### src/rtl/bf16_acc_ctrl.sv
// BF16 vector accumulator: sums len elements through one BF16 adder
// and presents the sum with a sticky NaN flag on a valid/ready output.

// BF16 adder, round toward zero, subnormals flushed to zero.
// Every NaN result is the single pattern 16'h7F81.
module adder_bf16 (
    input  logic [15:0] a,
    input  logic [15:0] b,
    output logic [15:0] s
);

    logic        a_nan, b_nan, a_inf, b_inf;
    logic        swap;
    logic [15:0] x, y;
    logic [7:0]  mx, my, d;
    logic [15:0] ax, ay;
    logic [16:0] sum, norm;
    logic [4:0]  p;
    logic [9:0]  er;

    // Align the smaller magnitude, add or subtract, then renormalise.
    always_comb begin
        a_nan = (a[14:7] == 8'hFF) && (a[6:0] != 7'h00);
        b_nan = (b[14:7] == 8'hFF) && (b[6:0] != 7'h00);
        a_inf = (a[14:7] == 8'hFF) && (a[6:0] == 7'h00);
        b_inf = (b[14:7] == 8'hFF) && (b[6:0] == 7'h00);
        swap  = b[14:0] > a[14:0];
        x     = swap ? b : a;
        y     = swap ? a : b;
        mx    = (x[14:7] != 8'h00) ? {1'b1, x[6:0]} : 8'h00;
        my    = (y[14:7] != 8'h00) ? {1'b1, y[6:0]} : 8'h00;
        d     = x[14:7] - y[14:7];
        ax    = {mx, 8'h00};
        ay    = (d > 8'd15) ? 16'h0000 : ({my, 8'h00} >> d);
        if (x[15] == y[15])
            sum = {1'b0, ax} + {1'b0, ay};
        else
            sum = {1'b0, ax} - {1'b0, ay};
        p = 5'd0;
        for (int i = 0; i < 17; i++)
            if (sum[i]) p = 5'(i);
        norm = sum << (5'd16 - p);
        er   = {2'b00, x[14:7]} + {5'b00000, p};
        if (a_nan || b_nan || (a_inf && b_inf && (a[15] != b[15])))
            s = 16'h7F81;
        else if (a_inf)
            s = a;
        else if (b_inf)
            s = b;
        else if (sum == 17'h0)
            s = 16'h0000;
        else if (er <= 10'd15)
            s = {x[15], 15'h0000};
        else if (er >= 10'd270)
            s = {x[15], 8'hFF, 7'h00};
        else
            s = {x[15], 8'(er - 10'd15), norm[15:9]};
    end

endmodule

module bf16_acc_ctrl #(
    parameter int LEN_W = 8
) (
    input  logic             clk,
    input  logic             rst,
    input  logic             start,
    input  logic [LEN_W-1:0] len,
    input  logic             in_valid,
    input  logic [15:0]      in_data,
    output logic             in_ready,
    output logic             out_valid,
    output logic [15:0]      out_data,
    input  logic             out_ready,
    output logic             out_nan,
    output logic             busy
);

    typedef enum logic [1:0] {
        IDLE = 2'd0,
        ACC  = 2'd1,
        DONE = 2'd2
    } state_t;

    state_t           state;
    logic [15:0]      acc;
    logic [LEN_W-1:0] cnt;
    logic             nan_f;
    logic [15:0]      sum;
    logic             sum_nan;

    adder_bf16 u_add (
        .a (acc),
        .b (in_data),
        .s (sum)
    );

    assign sum_nan = (sum[14:7] == 8'hFF) && (sum[6:0] != 7'h00);

    // Handshake and status flags decode from state alone.
    assign in_ready  = (state == ACC);
    assign out_valid = (state == DONE);
    assign busy      = (state != IDLE);
    assign out_data  = acc;
    assign out_nan   = nan_f;

    // Control FSM with accumulator, element counter and sticky NaN flag.
    always_ff @(posedge clk) begin
        if (rst) begin
            state <= IDLE;
            acc   <= 16'h0000;
            cnt   <= '0;
            nan_f <= 1'b0;
        end else begin
            case (state)
                IDLE: begin
                    if (start) begin
                        acc   <= 16'h0000;
                        nan_f <= 1'b0;
                        cnt   <= len;
                        state <= (len != '0) ? ACC : DONE;
                    end
                end
                ACC: begin
                    if (in_valid) begin
                        acc   <= sum;
                        cnt   <= cnt - 1'b1;
                        nan_f <= nan_f | sum_nan;
                        if (cnt == {{(LEN_W-1){1'b0}}, 1'b1})
                            state <= DONE;
                    end
                end
                DONE: begin
                    if (out_ready)
                        state <= IDLE;
                end
                default: state <= IDLE;
            endcase
        end
    end

endmodule

### config.mk
export PLATFORM = asap7
export DESIGN_NAME = bf16_acc_ctrl
export DESIGN_NICKNAME = d
export VERILOG_FILES = /design/src/rtl/bf16_acc_ctrl.sv
export SDC_FILE = /design/constraint.sdc
export NUM_CORES = 1
export LEC_CHECK = 0
export BUFFER_PORTS_ARGS = -buffer_cell BUFx4_ASAP7_75t_R
export CAP_MARGIN = 20
export CELL_PAD_IN_SITES_DETAIL_PLACEMENT = 1
export CELL_PAD_IN_SITES_GLOBAL_PLACEMENT = 1
export CORE_UTILIZATION = 48
export CORNER = BC
export CTS_CLUSTER_DIAMETER = 5
export CTS_CLUSTER_SIZE = 24
export DETAILED_ROUTE_END_ITERATION = 8
export PLACE_DENSITY_LB_ADDON = 0.1
export SLEW_MARGIN = 15
export SYNTH_ARGS = -nofsm -noshare
export SYNTH_HDL_FRONTEND = slang
export SYNTH_HIERARCHICAL = 1
export SYNTH_MINIMUM_KEEP_SIZE = 0
export SYNTH_SLANG_ARGS = --single-unit
### constraint.sdc
# times in ps, capacitances in fF
create_clock -name clk -period 2090 [get_ports clk]
set_input_delay 209 -clock clk [delete_from_list [all_inputs] [get_ports clk]]
set_output_delay 209 -clock clk [all_outputs]
set_load 2 [all_outputs]
==> impl_metrics.ini, run 1 <==
[outcome]
status = finished clean

[synth]
synth_nets = 1012
netlist_instances = 983
ys_types = 56
ys.flop_type = DFFHQNx1
avgSynthCellArea_um2 = 0.112
async_flop_share = 0
mappedNetlistArea_um2 = 110
yosysWarnings = 33
yosysSeqAreaShare = 0.0713
ys_ff_latch = 27

[setup_path]
r2r_end = out_nan
critical_path_required_ps = 2132
crit_path_top_delay_cell = OAI21x1
crit_top_cell = OR4x1
start_kind = primary input
rrSetupSlack_ps = 1105
worst_setup_path_end_kind = flip-flop
worstPathMaxFanout = 31
path_class = primary input to flip-flop
cp.arrival_ps = 1137
cpPeakStageDelay_ps = 54
rr_worst_depth = 29
reg2reg_from = out_data[8]

[clock_tree]
clockBufferDepth = 2
cts_tree = done
h-tree-depth = 1
cts_buffers = 3
clk_latency_ps = 42
postCtsHoldBufs = 0
clkTransAtPathRegs_ps = 23
clock_sinks = 27
cts-resized-gates = 0
cts_setup_buffers = 0
cts_root_buffer = BUFx4

[route]
finalWirelength_mm = 2.95
drt_first_iter_violations = 188
ant_nets = 0
wl_m4_um = 256
firstDrtPassIters = 3
drc = 0
top_layer = M5
vias_per_cell = 8.73
m3WireLength_mm = 1.42
vias = 9459
wl_m2_mm = 1.25
wl_per_cell_um = 2.72

[grt]
grt_start_max_net_pins = 35
grt_pass1_wl_mm = 4.53
grt_remaining_overflow = 0
grt_use_total = 0.116
grt_pass1_vias = 8448

[pwr]
p_per_area_nw_per_um2 = 1630
power_frac_clock = 0.072
swShare = 0.477
pwr-share-comb = 0.786
switchingPower_w = 0.0000882
finalPower_w = 0.000185
p_leak_nw = 79.3
ir_worst_vdd_mv = 0.486
p_int_w = 0.0000967
pwr-share-seq = 0.142

[timing]
hold_violations = 0
final_max_slew_viol_count = 0
layout_setup_ws_ps = 995
period_minus_slack_ps = 1095
setup_viol = 0
final.setup.tns_ps = 0
fin_crit_sh = 0.524
maxSlewHeadroom = 0.484
rsz0062_at_grt = false
fin_skew_ps = 3.11
fmax_mhz = 913
tightest_slew_ps = 165
holdWs_ps = 43.4

[cells_and_area]
finalNonFillerCells = 1084
syn_to_final_growth_pct = 2.59
nets = 1004
mostFrequentLayoutCells = AND2x2 (97), AO21x1 (81), INVx1 (79)
drive_gt1_frac = 0.420
n_antenna_cell = 0
final_common_cell = AND2x2

[die]
die-area_um2 = 295
fp.coreArea_um2 = 225
start_util = 0.492
die_h_um = 17.2
boundaryPins = 49
fp.dieW_um = 17.2
rows = 55

[placement]
port_buffers = 48
hpwlAfterDp_mm = 2.41
gp_congestion = 0.594
pre_cts_slack_ps = 956
placedCellCount = 1080

[worst_hold_path]
hold_path_end = cnt[7]
hold_depth = 1
hold_start = cnt[7]
hp-class = flip-flop to flip-flop

[run]
maxCapViolations = 0
synth_stat cells, types with 14 or more instances:
cell / n / area share
AND2x2: 97 / 0.077
AND3x1: 48 / 0.038
AND4x1: 33 / 0.030
AO21x1: 81 / 0.064
AO31x2: 14 / 0.030
AO32x1: 16 / 0.017
AOI211x1: 17 / 0.027
AOI21x1: 24 / 0.025
BUFx2: 33 / 0.022
BUFx3: 15 / 0.012
DFFHQNx1: 27 / 0.071
INVx1: 79 / 0.031
NAND2x1: 49 / 0.039
NOR2x1: 30 / 0.024
OA211x2: 28 / 0.030
OA21x2: 75 / 0.069
OA31x2: 15 / 0.030
OAI21x1: 18 / 0.019
OR2x2: 23 / 0.018
OR3x1: 43 / 0.034
OR4x1: 31 / 0.029
XNOR2x2: 32 / 0.046
XOR2x2: 22 / 0.032
metrics by stage:
step | cell area (um^2) | utilization
after floorplan | 110 | -
after global placement | 113 | 0.502
final | 113 | 0.505
after detailed placement | 113 | 0.502
after global routing | 113 | 0.505
after CTS | 113 | 0.505
layer usage:
layer | track usage | vias up
M3 | 0.236 | 499
M5 | 0.00651 | 0
M7 | 0 | -
M6 | 0 | 0
M4 | 0.0219 | 33
M2 | 0.291 | 5283
M1 | - | 3644
critical path, delay by kind of cell:
kind	cells	cell delay, ps
compound gates	14	494
xor+xnor	1	32
simple gates	11	298
buf+inv	3	83
kinds of logic after synthesis:
family	after synthesis	share of synthesized area
buffers and inverters	142	0.0863
adders and majority gates	6	0.00713
and+or+nand+nor	405	0.352
DFF	27	0.0713
AOI/OAI and AO/OA	348	0.404
xor gates and xnor gates	55	0.0800
area by class of cell:
type,instances,area [um^2]
sequential,27,7.87
tap,110,3.21
fill,1687,111
inverter,80,3.60
multi-input combinational,814,93.0
clock buffer,4,0.539
timing repair buffer,49,5.04
registers in the layout (all words and copies together) (netlist names):
| signal | count |
|---|---|
| out_data | 16 |
| out_nan | 1 |
| cnt | 8 |
| state | 2 |
worst max path at each step:
stage               start      end  slack, ps  cells after the start
2_1_floorplan  in_data[7]  out_nan       1109                     35
3_3_place_gp   in_data[7]  out_nan        957                     28
3_5_place_dp   in_data[7]  out_nan        956                     29
4_1_cts        in_data[7]  out_nan       1008                     29
5_1_grt        in_data[7]  out_nan        970                     29
6_report       in_data[7]  out_nan        995                     29
power groups by stage:
stage	logic [W]	registers [W]	clock network, W
2_1_floorplan	0.000132	0.0000256	0
3_3_place_gp	0.000144	0.0000271	0
3_5_place_dp	0.000145	0.0000271	0
4_1_cts	0.000145	0.0000263	0.0000133
5_1_grt	0.000151	0.0000265	0.0000138
6_report	0.000145	0.0000263	0.0000132
(Power assumes the default switching activity.)
==> run 2, diff against run 1 <==
Settings changed: ABC_AREA set to 1, CORE_UTILIZATION 48 to 44.
Clock period 2090 ps to 995 ps, I/O delays scaled along.
==> run 2 against run 1 <==
Compared with the run above: synthesized cell count grew 13%; combinational power grew to 5.5 times the previous value; power grew to 4.9 times the previous value; sequential power grew to 2.6 times the previous value; non-clock buffer count grew 15; cell count grew 16%; largest cell class unchanged; largest power group unchanged.
==> impl_metrics.ini, run 2 <==
[placement]
placedCellCount = 1251
placed_area_um2 = 120
port_buffers = 48
hpwlAfterDp_mm = 2.43
gp_congestion = 0.565

[timing]
fin_crit_sh = 0.947
rsz0062_at_grt = false
setup_viol = 0
tightest_slew_ps = 140
final_max_slew_viol_count = 0
final.setup.tns_ps = 0
fmax_mhz = 1060
period_minus_slack_ps = 942
holdWs_ps = 37.1
maxSlewHeadroom = 0.564
fin_skew_ps = 3.43
hold_violations = 0

[clock_tree]
cts_setup_buffers = 0
cts_tree = done
cts_buffers = 3
clk_latency_ps = 44
cts-resized-gates = 0
postCtsHoldBufs = 0
h-tree-depth = 1
cts_root_buffer = BUFx4
clockBufferDepth = 2
clkTransAtPathRegs_ps = 25
clock_sinks = 27

[pwr]
p_int_w = 0.000379
swShare = 0.579
finalPower_w = 0.000899
switchingPower_w = 0.000520
p_per_area_nw_per_um2 = 7430
ir_worst_vdd_mv = 3.63
pwr-share-seq = 0.077
power_frac_clock = 0.040
pwr-share-comb = 0.884
p_leak_nw = 80.4

[synth]
yosys.area.top_type_share = 0.147
synth_nets = 1139
yosysTopAreaCell = NAND2x1
mappedNetlistArea_um2 = 114
ys_types = 40
yosysMostFrequentCell = NAND2x1
synth_common_cells = NAND2x1 (193), INVx1 (154), NOR2x1 (132)
avgSynthCellArea_um2 = 0.103
ys.flop_type = DFFHQNx1
async_flop_share = 0
yosysWarnings = 33
yosysSeqAreaShare = 0.0688
ys_top_cells_by_area = NAND2x1 (15%), OAI21x1 (11%), AOI21x1 (11%)
netlist_instances = 1110
ys_ff_latch = 27

[setup_path]
cp.depth = 45
crit_end = out_nan
worst_setup_path_end_kind = flip-flop
crit_path_top_delay_cell = XOR2x2
r2r_end = out_nan
start_kind = flip-flop
cp.arrival_ps = 976
cp_top_family = simple AND/OR/NAND/NOR gates
critical_path_required_ps = 1029
cpPeakStageDelay_ps = 42
rrSetupSlack_ps = 53
path_buf_inv = 4
worstPathMaxFanout = 16
reg2reg_from = out_data[9]
path_class = flip-flop to flip-flop
crit_top_cell = NAND2x1
crit_path_start = out_data[9]
rr_worst_depth = 45

[route]
wl_m2_mm = 1.19
wl_m4_um = 107
ant_nets = 0
top_layer = M5
wl_per_cell_um = 2.25
firstDrtPassIters = 4
m3WireLength_mm = 1.50
drt_first_iter_violations = 122
drc = 0
vias_per_cell = 7.15
finalWirelength_mm = 2.82
vias = 8971

[cells_and_area]
multi_input_area_um2 = 95.5
layout.area.seq_um2 = 7.87
fillers = 1965
fin_area_um2 = 121
mostFrequentLayoutCells = NAND2x1 (193), INVx1 (154), NOR2x1 (132)
finalNonFillerCells = 1255
largest_register_ffs = 16
n_antenna_cell = 0
nets = 1167
drive_gt1_frac = 0.223
syn_to_final_growth_pct = 5.73
final_common_cell = NAND2x1

[grt]
grt_use_total = 0.104
grt_pass1_vias = 8403
grt_pass1_wl_mm = 4.41
grt_remaining_overflow = 0
grt_start_max_net_pins = 29

[die]
fp.dieW_um = 18.1
boundaryPins = 49
start_util = 0.447
fp.coreArea_um2 = 256
die_h_um = 18.1
rows = 59
die-area_um2 = 329

[outcome]
status = finished clean

[run]
maxCapViolations = 0

[worst_hold_path]
hp-class = flip-flop to flip-flop
-- run 2: cell types whose count changed in the layout (fill, tap and decap cells not counted), moves of 31 or more --
cell / delta
NAND2x1: +144
NOR2x1: +102
OAI21x1: +90
AOI21x1: +80
INVx1: +75
OA21x2: -52
AND2x2: -45
OR3x1: -42
AO21x1: -32
AND3x1: -31
-- run 2: worst register-to-register path, delay by kind of cell (launching register included) --
| family | cells | stage delay (ps) |
|---|---|---|
| AO/OA/AOI/OAI | 14 | 246 |
| XOR/XNOR | 3 | 109 |
| buffers and inverters | 4 | 96 |
| flip-flops | 1 | 37 |
| AND/OR/NAND/NOR | 24 | 444 |
-- run 2: kinds of logic (layout without fill, tap and decap cells) --
group,after synthesis,in the layout,synth area share
AO/OA/AOI/OAI,311,311,0.306
flip-flops,27,27,0.0688
buffers and inverters,203,230,0.0974
AND/OR/NAND/NOR,508,508,0.442
adder cells (fa/ha/maj),1,1,0.00115
XOR/XNOR,60,60,0.0842
-- run 2: per-layer routing --
| metal | global-route usage | vias to the layer above |
|---|---|---|
| M2 | 0.248 | 5045 |
| M5 | 0.00893 | 0 |
| M6 | 0 | 0 |
| M3 | 0.234 | 248 |
| M4 | 0.00828 | 33 |
| M7 | 0 | - |
| M1 | - | 3645 |
-- run 2: worst min path at each step --
stage            start  endpoint  cells past startpoint
6_report       out_nan   out_nan                      1
5_1_grt        out_nan   out_nan                      1
4_1_cts        out_nan   out_nan                      1
3_5_place_dp   out_nan   out_nan                      1
3_3_place_gp   out_nan   out_nan                      1
2_1_floorplan  out_nan   out_nan                      1
-- run 2: power by group through the flow --
stage,logic [W],registers [W],clock network [W]
after floorplan,0.000716,0.0000669,0
after global placement,0.000793,0.0000709,0
after detailed placement,0.000793,0.0000708,0
after CTS,0.000797,0.0000690,0.0000359
after global routing,0.000830,0.0000699,0.0000370
final,0.000794,0.0000688,0.0000356
-- run 2: layout make-up --
type / count / area share
sequential: 27 / 0.0650
inverter: 162 / 0.0597
clock buffer: 4 / 0.00614
timing repair buffer: 64 / 0.0520
multi-input combinational: 880 / 0.789
tap: 118 / 0.0284
-- run 2: stage by stage --
stage	setup WS (ps)	utilization
final	52.7	0.472
after global routing	23.0	0.472
after CTS	62.7	0.472
after detailed placement	19.9	0.469
after global placement	23.1	0.469
after floorplan	126	-
==> run 3, diff against run 2 <==
Settings changed: REMOVE_ABC_BUFFERS set to 1.
==> run 3 against run 2 <==
Compared with the run above: worst hold slack improved by 0.38 ps; flip-flop and latch count unchanged; sequential share of layout area about the same; critical path depth increased by 2; largest cell class unchanged; largest power group unchanged.
==> impl_metrics.ini, run 3 (same netlist as run 2, synthesis figures left out) <==
[timing]
setup_viol = 0
final.setup.tns_ps = 0
tightest_slew_ps = 139
period_minus_slack_ps = 968
fmax_mhz = 1030
hold_violations = 0
final_max_slew_viol_count = 0
maxSlewHeadroom = 0.567
rsz0062_at_grt = false
fin_skew_ps = 3.50
fin_crit_sh = 0.973

[die]
fp.dieW_um = 18.1
start_util = 0.447
fp.coreArea_um2 = 256
boundaryPins = 49
rows = 59
die-area_um2 = 329
die_h_um = 18.1

[route]
drt_first_iter_violations = 149
wl_per_cell_um = 2.23
wl_m2_mm = 1.18
m3WireLength_mm = 1.48
firstDrtPassIters = 2
finalWirelength_mm = 2.78
vias = 8939
drc = 0
vias_per_cell = 7.16
ant_nets = 0
wl_m4_um = 100

[setup_path]
worstPathMaxFanout = 48
critical_path_required_ps = 1028
crit_top_cell = NAND2x1
start_kind = flip-flop
cpPeakStageDelay_ps = 41
path_class = flip-flop to flip-flop
worst_setup_path_end_kind = flip-flop
crit_path_top_delay_cell = XOR2x2
cp.arrival_ps = 1001

[cells_and_area]
finalNonFillerCells = 1248
nets = 1160
largest_register_ffs = 16
final_common_cell = NAND2x1
mostFrequentLayoutCells = NAND2x1 (193), INVx1 (154), NOR2x1 (132)
drive_gt1_frac = 0.218
fin_area_um2 = 120
fillers = 1955
n_antenna_cell = 0
syn_to_final_growth_pct = 4.93

[pwr]
p_leak_nw = 79.5
p_int_w = 0.000364
ir_worst_vdd_mv = 2.67
switchingPower_w = 0.000518
p_per_area_nw_per_um2 = 7350
swShare = 0.587
pwr-share-comb = 0.897
pwr-share-seq = 0.078
power_frac_clock = 0.025

[clock_tree]
postCtsHoldBufs = 0
cts_setup_buffers = 0
clk_latency_ps = 43
h-tree-depth = 1
cts_buffers = 3
clockBufferDepth = 2
clock_sinks = 27
cts-resized-gates = 0
cts_root_buffer = BUFx4
cts_tree = done
clkTransAtPathRegs_ps = 26

[placement]
placedCellCount = 1244
placed_area_um2 = 120
hpwlAfterDp_mm = 2.40
gp_congestion = 0.576
port_buffers = 48

[worst_hold_path]
hp-class = flip-flop to flip-flop

[run]
maxCapViolations = 0

[grt]
grt_use_total = 0.103
grt_remaining_overflow = 0
grt_pass1_vias = 8510
grt_start_max_net_pins = 49
grt_pass1_wl_mm = 4.39

[outcome]
status = finished clean
==> run 3: cell type report <==
cell class / instances / area (um^2) / share of cell area
clock buffers: 4 / 0.379 / 0.00316
inverters: 162 / 7.23 / 0.0602
multi-input cells: 880 / 95.5 / 0.795
flip-flops and latches: 27 / 7.87 / 0.0655
well taps: 118 / 3.44 / 0.0286
repair buffers: 57 / 5.74 / 0.0478
==> run 3: layer usage <==
metal / GRT usage / part of all wire
M2: 0.246 / 0.42
M3: 0.234 / 0.53
M4: 0.00720 / 0.036
M5: 0.00633 / 0.0072
M6: 0 / 0
M7: 0 / 0
==> run 3: path summary, 6_finish.rpt <==
kind                             startpoint  slack (ps)       to  cells after the start
worst min register to register      out_nan          37  out_nan                      1
worst max register to register  out_data[9]          27  out_nan                     47
worst max-delay path            out_data[9]          27  out_nan                     47
worst min-delay path                out_nan          37  out_nan                      1
==> run 3: critical path: cells and delay by family, from the launching register on <==
kind                   cells  cell delay (ps)
AND/OR/NAND/NOR           22              376
flip-flops                 1               38
buffers and inverters      6              125
AO/OA/AOI/OAI             16              260
XOR/XNOR                   3              105
==> run 3: through the flow <==
stage | hold WS (ps) | power, W | utilization | worst slack, ps
2_1_floorplan | 35.2 | 0.000763 | - | -10.0
3_3_place_gp | 37.0 | 0.000862 | 0.467 | 33.5
3_5_place_dp | 37.4 | 0.000862 | 0.467 | 24.4
4_1_cts | 38.2 | 0.000886 | 0.469 | 67.9
5_1_grt | 40.3 | 0.000921 | 0.469 | 16.1
6_report | 37.5 | 0.000882 | 0.469 | 26.7
==> run 3: power by group through the flow <==
| stage | logic, W | registers, W | clock network (W) |
|---|---|---|---|
| global placement | 0.000791 | 0.0000707 | 0 |
| CTS | 0.000794 | 0.0000688 | 0.0000227 |
| floorplan | 0.000693 | 0.0000695 | 0 |
| detailed placement | 0.000791 | 0.0000707 | 0 |
| global route | 0.000828 | 0.0000696 | 0.0000231 |
| finish | 0.000792 | 0.0000687 | 0.0000218 |
